## config.mk

```make
export PLATFORM = ihp-sg13g2
export DESIGN_NAME = ws2812_frame_scheduler
export DESIGN_NICKNAME = d
export VERILOG_FILES = /design/src/rtl/ws2812_frame_scheduler.sv
export SDC_FILE = /design/constraint.sdc
export NUM_CORES = 1
export LEC_CHECK = 0
export BUFFER_PORTS_ARGS = -buffer_cell sg13g2_buf_2
export CORE_MARGIN = 22
export CORE_UTILIZATION = 45
export DETAILED_ROUTE_END_ITERATION = 12
export PLACE_DENSITY_LB_ADDON = 0.1
export SKIP_CTS_REPAIR_TIMING = 1
export SYNTH_ARGS = -nofsm -noshare
export SYNTH_HDL_FRONTEND = slang
export SYNTH_SLANG_ARGS = --single-unit
```

## constraint.sdc

```tcl
create_clock -name clk -period 1.9 [get_ports clk]
set_input_delay 0 -clock clk [delete_from_list [all_inputs] [get_ports clk]]
set_output_delay 0 -clock clk [all_outputs]
set_load 0.005 [all_outputs]
```

## src/rtl/ws2812_frame_scheduler.sv

```systemverilog
// Frame scheduler for the APA102-to-WS2812 bridge: detects SPI end-of-burst, commits the shadow
// frame, starts the transmitter, enforces the latch gap and optionally refreshes. Option: SCHED_GRB_REORDER_EN.
module ws2812_frame_scheduler #(
  parameter int unsigned LED_CNT        = 7,
  parameter int unsigned IDLE_CYCLES    = 1000,
  parameter int unsigned LATCH_CYCLES   = 3000,
  parameter int unsigned REFRESH_CYCLES = 0
) (
  input  logic                  clk,
  input  logic                  reset,
  input  logic                  sck,
  input  logic [24*LED_CNT-1:0] frame_in,
  input  logic                  tx_busy,
  output logic                  tx_start,
  output logic [24*LED_CNT-1:0] tx_data,
  output logic [7:0]            frame_count,
  output logic                  pending,
  output logic                  tx_err
);

  localparam int unsigned FrameW      = 24 * LED_CNT;
  localparam int unsigned BusyTimeout = 16;
  localparam bit          RefreshEn   = (REFRESH_CYCLES != 0);
  localparam int unsigned MaxIL  = (IDLE_CYCLES > LATCH_CYCLES) ? IDLE_CYCLES : LATCH_CYCLES;
  localparam int unsigned MaxILR = (MaxIL > REFRESH_CYCLES) ? MaxIL : REFRESH_CYCLES;
  localparam int unsigned CntMax = (MaxILR > BusyTimeout) ? MaxILR : BusyTimeout;
  localparam int unsigned CntW   = $clog2(CntMax + 1);

  typedef enum logic [2:0] {
    StIdle, StQuiet, StCommit, StStart, StWaitBusy, StTx, StGap
  } state_e;

  state_e              state_q, state_d;
  logic [CntW-1:0]     cnt_q, cnt_d;
  logic                sck_meta_q, sck_sync_q, sck_prev_q;
  logic                act_q, act_d;
  logic                tx_start_q, tx_start_d;
  logic [FrameW-1:0]   tx_data_q, tx_data_d;
  logic [FrameW-1:0]   commit_data;
  logic [7:0]          frame_count_q, frame_count_d;
  logic                pending_q, pending_d;
  logic                tx_err_q, tx_err_d;
  logic                commit;

  always_ff @(posedge clk) begin
    if (reset) begin
      sck_meta_q    <= 1'b0;
      sck_sync_q    <= 1'b0;
      sck_prev_q    <= 1'b0;
      act_q         <= 1'b0;
      state_q       <= StIdle;
      cnt_q         <= '0;
      tx_start_q    <= 1'b0;
      tx_data_q     <= '0;
      frame_count_q <= 8'd0;
      pending_q     <= 1'b0;
      tx_err_q      <= 1'b0;
    end else begin
      sck_meta_q    <= sck;
      sck_sync_q    <= sck_meta_q;
      sck_prev_q    <= sck_sync_q;
      act_q         <= act_d;
      state_q       <= state_d;
      cnt_q         <= cnt_d;
      tx_start_q    <= tx_start_d;
      tx_data_q     <= tx_data_d;
      frame_count_q <= frame_count_d;
      pending_q     <= pending_d;
      tx_err_q      <= tx_err_d;
    end
  end

`ifdef SCHED_GRB_REORDER_EN
  // Each pixel {B,G,R} becomes {G,R,B}; chain order is preserved.
  always_comb begin
    commit_data = '0;
    for (int unsigned i = 0; i < LED_CNT; i++) begin
      commit_data[24*i +: 24] = {frame_in[24*i+8 +: 8], frame_in[24*i +: 8],
                                 frame_in[24*i+16 +: 8]};
    end
  end
`else
  assign commit_data = frame_in;
`endif

  always_comb begin
    act_d     = sck_sync_q ^ sck_prev_q;
    state_d   = state_q;
    cnt_d     = cnt_q + CntW'(1);
    pending_d = pending_q;
    tx_err_d  = tx_err_q;
    commit    = 1'b0;

    if (act_q && !(state_q inside {StIdle, StQuiet})) pending_d = 1'b1;

    unique case (state_q)
      StIdle: begin
        if (!RefreshEn) cnt_d = '0;
        if (act_q) begin
          state_d = StQuiet;
        end else if (RefreshEn && (cnt_q == CntW'(REFRESH_CYCLES - 1))) begin
          state_d = StStart;
        end
      end
      StQuiet: begin
        // Counter reaches IDLE_CYCLES-1 on the edge that enters COMMIT.
        if (act_q) begin
          cnt_d = '0;
        end else if (cnt_q == CntW'(IDLE_CYCLES - 2)) begin
          state_d = StCommit;
        end
      end
      StCommit: begin
        commit  = 1'b1;
        state_d = StStart;
      end
      StStart: state_d = StWaitBusy;
      StWaitBusy: begin
        // The START cycle counts toward the busy timeout.
        if (tx_busy) begin
          state_d = StTx;
        end else if (cnt_q == CntW'(BusyTimeout - 2)) begin
          tx_err_d = 1'b1;
          state_d  = StGap;
        end
      end
      StTx: if (!tx_busy) state_d = StGap;
      StGap: begin
        if (cnt_q == CntW'(LATCH_CYCLES - 1)) begin
          if (pending_q || act_q) begin
            state_d   = StQuiet;
            pending_d = 1'b0;
          end else begin
            state_d = StIdle;
          end
        end
      end
      default: state_d = StIdle;
    endcase

    if (state_d != state_q) cnt_d = '0;

    tx_start_d    = (state_d == StStart);
    tx_data_d     = commit ? commit_data : tx_data_q;
    frame_count_d = commit ? frame_count_q + 8'd1 : frame_count_q;
  end

  assign tx_start    = tx_start_q;
  assign tx_data     = tx_data_q;
  assign frame_count = frame_count_q;
  assign pending     = pending_q;
  assign tx_err      = tx_err_q;

endmodule

```

==> results of run 1 <==
final cells by class:
| class | instances | share of cell area [%] |
|---|---|---|
| clock inverters | 6 | 0.133 |
| flip-flops and latches | 198 | 39.5 |
| repair buffers | 613 | 27.2 |
| clock buffers | 49 | 6.13 |
| inverters | 4 | 0.0888 |
| tie cells | 198 | 5.86 |
| multi-input cells | 623 | 21.1 |
cells by family (layout without fill, tap and decap cells):
| family | after synthesis | count (layout) | share of synthesized area (%) |
|---|---|---|---|
| AO/OA/AOI/OAI | 178 | 178 | 10.5 |
| XOR/XNOR | 20 | 20 | 1.88 |
| buffers and inverters | 71 | 672 | 3.56 |
| flip-flops | 198 | 198 | 62.9 |
| multiplexers | 1 | 1 | 0.118 |
| other | 1 | 198 | 0.0470 |
| AND/OR/NAND/NOR | 424 | 424 | 21.0 |
power by group:
part / switching (uW) / internal [uW] / total (uW)
Sequential: 2.02 / 5650 / 5650
Clock: 1250 / 2510 / 3760
Combinational: 170 / 294 / 464
Total: 1430 / 8450 / 9880
worst max-delay path: stages (launching register included):
cell and delay, ns:
dfrbpq_1 0.23, nand3_1 0.17, nor4_2 0.20, a21oi_1 0.11, nor4_1 0.29, mux2_1 0.27
buf_1 0.16, nor3_1 0.12
worst max path at each step:
stage,from,endpoint,slack (ns),cells past startpoint
floorplan,cnt_q[7],cnt_q[7],0.56,7
global placement,cnt_q[7],cnt_q[4],0.31,7
detailed placement,cnt_q[7],cnt_q[3],0.23,7
CTS,cnt_q[7],cnt_q[3],0.22,7
global route,cnt_q[7],cnt_q[3],0.07,7
finish,cnt_q[7],cnt_q[3],0.21,7
sequential cells by signal (all words and copies together), names as in the netlist:
signal / count
tx_data: 168
cnt_q: 12
frame_count: 8
state_q: 3
act_q: 1
pending: 1
sck_meta_q: 1
sck_prev_q: 1
sck_sync_q: 1
tx_err: 1
tx_start: 1
cell usage in the layout, fill, tap and decap left out, drive strengths merged, types with 4 or more instances in the layout:
cell type,Yosys,final
buf,67,491
nand2,346,346
dfrbpq,198,198
tiehi,1,198
a21oi,172,172
dlygate4sd3,0,171
nor2,23,23
nor3,14,14
xor2,11,11
inv,4,10
xnor2,9,9
nand3,8,8
nor2b,6,6
and2,5,5
nand2b,5,5
nor4,4,4
per-layer routing:
layer,wire [um],vias up,GRT usage [%]
Metal5,0,-,0
Metal4,1640,0,0.0849
Metal3,19000,204,15.6
Metal2,23500,3922,24.3
Metal1,-,4468,-
metrics by stage:
| stage | total power (uW) | std cells | util [%] | worst slack [ns] |
|---|---|---|---|---|
| 2_1_floorplan | 5790 | 1090 | - | 0.560 |
| 3_3_place_gp | 5920 | 1465 | 60.2 | 0.312 |
| 3_5_place_dp | 5920 | 1465 | 60.2 | 0.231 |
| 4_1_cts | 9690 | 1520 | 64.8 | 0.221 |
| 5_1_grt | 10100 | 1691 | 73.2 | 0.0659 |
| 6_report | 9880 | 1691 | 73.2 | 0.212 |
==> flow_summary.ini, run 1 <==
[run_status]
outcome = complete, but fails checks
violations = max-fanout violations

[clock_tree]
ctsHtreeMaxLevel = 5
cts.clk_slew.worst_paths_ns = 0.03
numCtsBuffers = 49
clkLatencyLatePin_ns = 0.37
clkSinkCount = 198
root_buffer = buf_8
cts_tree = built
cts_max_path_buffers = 3

[floorplanning]
taps = 0
die-area_um2 = 52500
dieHeight_um = 229
coreArea_um2 = 33500
initial_core_util_pct = 46.0
placement_rows = 48
die_w_um = 229
io_pins = 351

[global_route]
grt_pass1_wl_um = 57000
grt_util_all_layers_pct = 9.73
grt_overflow_total = 0
grt_pass1_vias = 8062
antenna_found_initial = 0
grt_max_degree = 17

[setup_path]
r2r-end = cnt_q[3]
criticalPathCategory = reg -> reg
cp-start-kind = flop
cp.arrival_ns = 1.92
critPathRequiredTime_ns = 2.13
r2r_cells = 7
rr_startpoint = cnt_q[7]
cp_max_fo = 8
cp-end-kind = flop
regToRegSetupSlack_ns = 0.21

[min_path]
min_path_cells = 4
min_path_type = in -> reg
min_from = frame_in[58]
worst_hold_path.endpoint = tx_data[58]

[synth]
synth_seq_area_share_pct = 62.9
ys_ff_latch = 198
netlist_instances = 893
ys_warn_count = 1
yosysMostFrequentCell = nand2_1
synth_top_area_share_pct = 62.9
synth.distinct_cells = 29
synth-main-ff-cell = dfrbpq_1
synth_area_leaders = dfrbpq_1 (63%), nand2_1 (16%), a21oi_1 (10%)
syn_area_um2 = 15400
syn_avg_cell_area_um2 = 17.3
ys_top_cells_by_count = nand2_1 (346), dfrbpq_1 (198), a21oi_1 (172), buf_1 (61), nor2_1 (23)
yosys.area.top_type = dfrbpq_1

[timing]
finClkSkew_ns = 0.00646
min_period_over_period_pct = 88.8
worst_slew_pin_slew_ns = 0.443
drv_slew = 0
rsz0062_at_grt = false
drv_fanout = 1
hold_ws_ns = 0.172
finalSetupTns_ns = 0
period_needed_ns = 1.69
fmax_mhz = 593
slew_headroom_pct = 82.3
hold_violations = 0
setup_viol = 0

[place]
place_congestion = 0.592
dp_hpwl_um = 32500
io_buffer_count = 350
placed_area_um2 = 20200

[layout]
drive_above_1_share_pct = 24.1
fill_cells = 1419
antennaDiodeCount = 0
regArea_um2 = 9700
stdcell_area_um2 = 24500
multi_input_area_um2 = 5170
nets = 1859
area_growth_syn_to_layout_pct = 59.0

[power]
powerDensity_nw_per_um2 = 403
p_leak_uw = 0.767
ir_worst_vdd_mv = 8.81

[detailed_routing]
via_per_inst = 5.08
route.detailed.wl_per_inst_um = 26.1
num_vias = 8594
drtPass1Iterations = 4
ant_nets = 0
drt_iter0_markers = 396
drc = 0
wirelength_um = 44200

[job]
cap_viol_max_count = 0
Note: power is estimated with default switching activity, not from simulation.
==> inputs of run 2 (changes only) <==
Settings changed: CORE_UTILIZATION 45 to 50.
==> run 2 against run 1 <==
Register-to-register slack better by 0.04 ns. Highest routed layer is now Metal5. Global-route usage is 1.0 points higher. Non-clock buffer count is 5 higher. Critical path depth is 1 higher. Setup slack better by 0.037 ns. Utilization is 7.4 points higher. Sequential power hardly changed. Clock-buffer cell count stayed put. Largest power group unchanged. Clock power is 1% higher. The flow finishes with violations (negative hold slack, max-fanout violations). Final area hardly changed. Sequential share of layout area hardly changed. Final cell count is 0.30% higher. Critical endpoint is now cnt_q[2].
==> flow_summary.ini, run 2 (synthesis results as in run 1) <==
[detailed_routing]
ant_nets = 0
drc = 0
route.detailed.wl_per_inst_um = 28.4
wirelength_um = 48100
drt_iter0_markers = 656
wl_metal2_um = 25300
wl_metal4_um = 3110
drtPass1Iterations = 5
via_per_inst = 5.45
highest_layer = Metal5
num_vias = 9247
wl_metal3_um = 19600

[clock_tree]
clkSinkCount = 198
cts_tree = built
ctsHtreeMaxLevel = 5
numCtsBuffers = 49
cts.clk_slew.worst_paths_ns = 0.03
cts_max_path_buffers = 3
root_buffer = buf_8
clkLatencyLatePin_ns = 0.37

[place]
dp_hpwl_um = 33000
place_congestion = 0.601
io_buffer_count = 350

[min_path]
min_path_cells = 3
min_from = reset
min_path_type = in -> reg
worst_hold_path.endpoint = frame_count[1]

[global_route]
grt_overflow_total = 0
grt_pass1_vias = 7995
grt_max_degree = 17
grt_util_all_layers_pct = 10.8
antenna_found_initial = 0
grt_pass1_wl_um = 58100

[setup_path]
cp_slowest_cell = a221oi_1
cp-end-kind = flop
cp_top_family = simple AND/OR/NAND/NOR gates
rr_startpoint = state_q[1]
critPathRequiredTime_ns = 2.15
cp-start-kind = flop
crit_top_cell = buf_1
r2r-end = cnt_q[2]
r2r_cells = 8
crit_chain = buf_1 -> nand3b_1 -> nor2_1 -> nand3_1 -> and2_1 -> a221oi_1 -> buf_1 -> nor3_1
slowest_delay_ns = 0.30
crit_buf_inv = 2
cp.arrival_ns = 1.90
regToRegSetupSlack_ns = 0.25
criticalPathCategory = reg -> reg
cp_max_fo = 8

[floorplanning]
taps = 0
die_w_um = 220
initial_core_util_pct = 50.6
placement_rows = 46
dieHeight_um = 220
coreArea_um2 = 30500
io_pins = 351
die-area_um2 = 48200

[power]
p_leak_uw = 0.582
power_uw = 9920
ir_worst_vdd_mv = 17.2
powerDensity_nw_per_um2 = 404

[run_status]
violations = negative hold slack, max-fanout violations
outcome = complete, but fails checks

[layout]
area_growth_syn_to_layout_pct = 59.1
drive_above_1_share_pct = 23.6
final_common_cell = buf_2
final_cell_mix = buf_2 (350), nand2_1 (346), dfrbpq_1 (198), tiehi (198), a21oi_1 (172)
nets = 1864
largest_reg_flops = 168
antennaDiodeCount = 0
fill_cells = 1132

[timing]
min_period_over_period_pct = 86.9
finalSetupTns_ns = 0
fmax_mhz = 606
period_needed_ns = 1.65
drv_fanout = 1
setup_viol = 0
hold_ws_ns = -0.00742
finClkSkew_ns = 0.00821
rsz0062_at_grt = false
worst_slew_pin_slew_ns = 0.323
hold_violations = 1
slew_headroom_pct = 87.1
drv_slew = 0

[job]
cap_viol_max_count = 0
-- run 2: cell types whose count changed in the layout (fill, tap and decap cells not counted) --
cell / previous run / this run
buf_1: 84 / 97
buf_2: 357 / 350
buf_8: 34 / 33
-- run 2: routing by layer --
| layer | global-route usage [%] | vias up |
|---|---|---|
| Metal5 | 0 | - |
| Metal4 | 0.405 | 14 |
| Metal1 | - | 4475 |
| Metal3 | 16.9 | 444 |
| Metal2 | 26.8 | 4314 |
-- run 2: worst register-to-register path, stage delays in order (launching register included) --
cell      delay (ns)
dfrbpq_1        0.22
buf_1           0.13
nand3b_1        0.16
nor2_1          0.11
nand3_1         0.15
and2_1          0.13
a221oi_1        0.30
buf_1           0.24
nor3_1          0.09
-- run 2: worst max path at each step --
| stage | start | end | slack, ns | depth (start not counted) |
|---|---|---|---|---|
| finish | state_q[1] | cnt_q[2] | 0.25 | 8 |
| floorplan | cnt_q[7] | cnt_q[7] | 0.56 | 7 |
| CTS | state_q[1] | cnt_q[3] | 0.25 | 8 |
| global placement | cnt_q[7] | cnt_q[8] | 0.36 | 7 |
| detailed placement | state_q[1] | cnt_q[3] | 0.25 | 8 |
| global route | cnt_q[7] | cnt_q[8] | 0.09 | 7 |
-- run 2: metrics by stage --
| step | instance area [um^2] | std cells | setup slack [ns] | util (%) |
|---|---|---|---|---|
| final | 24500 | 1696 | 0.250 | 80.5 |
| after global routing | 24500 | 1696 | 0.0897 | 80.5 |
| after CTS | 21700 | 1525 | 0.249 | 71.4 |
| after detailed placement | 20200 | 1470 | 0.247 | 66.3 |
| after global placement | 20200 | 1470 | 0.356 | 66.3 |
| after floorplan | 16900 | 1090 | 0.560 | - |
-- run 2: layout make-up --
cell class / instances / area (um^2) / share of cell area, %
Clock inverter: 6 / 32.7 / 0.133
Inverter: 4 / 21.8 / 0.0887
Clock buffer: 49 / 1500 / 6.13
Tie cell: 198 / 1440 / 5.86
Timing Repair Buffer: 618 / 6670 / 27.2
Sequential cell: 198 / 9700 / 39.5
Multi-Input combinational cell: 623 / 5170 / 21.1
-- run 2: report_power, final --
part / internal (uW) / switching, uW / total [uW]
logic: 292 / 181 / 473
registers: 5650 / 2.17 / 5650
clock network: 2510 / 1290 / 3800
==> inputs of run 3 (changes only) <==
Settings changed: CORE_MARGIN 22 to 20.
Clock period 1.9 ns to 1.55 ns, I/O delays scaled along.
==> run 3 against run 2 <==
The flow finishes with violations (max-fanout violations). Critical endpoint unchanged. Highest routed layer unchanged. Clock skew hardly changed. Via count rose by 0.38%. Total power increased by 23%. Sequential cell count is the same. Critical path depth decreased by 1. Final area increased by 0.60%. Worst hold slack better by 0.18 ns. Critical path type unchanged. First-iteration DRC count is 15% lower. Fmax up 12%.
==> flow_summary.ini, run 3 (synthesis results as in run 1) <==
[layout]
largest_reg_flops = 168
final_cell_mix = buf_2 (361), nand2_1 (346), dfrbpq_1 (198), tiehi (198)
final_common_cell = buf_2
antennaDiodeCount = 0
area_growth_syn_to_layout_pct = 60.0
stdcell_area_um2 = 24700
nets = 1876
regArea_um2 = 9700
fill_cells = 1002
multi_input_area_um2 = 5190
drive_above_1_share_pct = 24.3

[setup_path]
cp_max_fo = 8
cp-start-kind = flop
cp.arrival_ns = 1.70
cp-end-kind = flop
criticalPathCategory = reg -> reg
critPathRequiredTime_ns = 1.78

[timing]
finClkSkew_ns = 0.00852
drv_fanout = 1
fmax_mhz = 681
hold_ws_ns = 0.177
period_needed_ns = 1.47
setup_viol = 0
drv_slew = 0
slew_headroom_pct = 90.6
worst_slew_pin_slew_ns = 0.236
hold_violations = 0
finalSetupTns_ns = 0
min_period_over_period_pct = 94.8

[detailed_routing]
drtPass1Iterations = 5
wirelength_um = 48400
drt_iter0_markers = 557
ant_nets = 0
route.detailed.wl_per_inst_um = 28.3
wl_metal2_um = 25800
num_vias = 9282
via_per_inst = 5.43
wl_metal4_um = 3230
drc = 0
wl_metal3_um = 19300

[clock_tree]
cts.clk_slew.worst_paths_ns = 0.03
cts_max_path_buffers = 3
root_buffer = buf_8
clkLatencyLatePin_ns = 0.37
clkSinkCount = 198
numCtsBuffers = 49
cts_tree = built
ctsHtreeMaxLevel = 5

[floorplanning]
die_w_um = 216
initial_core_util_pct = 51.8
die-area_um2 = 46500
io_pins = 351
placement_rows = 45
dieHeight_um = 216
taps = 0
coreArea_um2 = 29800

[run_status]
outcome = complete, but fails checks
violations = max-fanout violations

[power]
powerDensity_nw_per_um2 = 493
ir_worst_vdd_mv = 9.81
p_leak_uw = 0.546

[place]
place_congestion = 0.596
dp_hpwl_um = 32000
placed_area_um2 = 20300
io_buffer_count = 350

[global_route]
grt_max_degree = 17
grt_overflow_total = 0
antenna_found_initial = 0
grt_pass1_wl_um = 57000
grt_pass1_vias = 8071
grt_util_all_layers_pct = 11.0

[job]
cap_viol_max_count = 0

[min_path]
min_path_type = in -> reg
==> run 3: cell types whose count changed in the layout (fill, tap and decap cells not counted), sizes merged <==
cell	change
dlygate4sd3	+1
buf	+11
==> run 3: critical path, stage by stage, from the launching register on <==
cell	delay, ns
dfrbpq_1	0.22
and2_1	0.14
and4_1	0.21
a21oi_1	0.11
nor4_2	0.20
mux2_2	0.25
buf_4	0.11
nor3_1	0.10
==> run 3: path summary, 6_finish.rpt <==
kind	startpoint	end	slack (ns)	cells past startpoint
setup / recovery	cnt_q[0]	cnt_q[2]	0.08	7
hold / removal	frame_in[57]	tx_data[57]	0.18	4
setup reg to reg	cnt_q[0]	cnt_q[2]	0.08	7
hold reg to reg	sck_meta_q	sck_sync_q	0.27	1
==> run 3: through the flow <==
step | cells | power (uW) | setup WS (ns) | util [%]
global route | 1708 | 12400 | -0.0348 | 82.8
global placement | 1480 | 7260 | 0.0881 | 68.1
CTS | 1535 | 11800 | 0.0200 | 73.3
finish | 1708 | 12200 | 0.0809 | 82.8
floorplan | 1090 | 7090 | 0.210 | -
detailed placement | 1480 | 7260 | 0.0500 | 68.1
==> run 3: final cells by class <==
cell class                      count  area share [%]
Sequential cell                   198            39.3
Timing Repair Buffer              630            27.5
Multi-Input combinational cell    623            21.0
Clock buffer                       49            6.09
Tie cell                          198            5.82
Clock inverter                      6           0.132
Inverter                            4          0.0882
==> run 3: routing by layer <==
metal   part of all wire (%)  global-route usage (%)
Metal2                    53                    28.0
Metal3                    40                    16.7
Metal4                   6.7                   0.393
Metal5                  0.17                       0
==> run 3: where the power goes <==
part           switching [uW]  total (uW)  internal (uW)
clock network            1580        4660           3070
registers                3.54        6930           6920
logic                     222         584            362
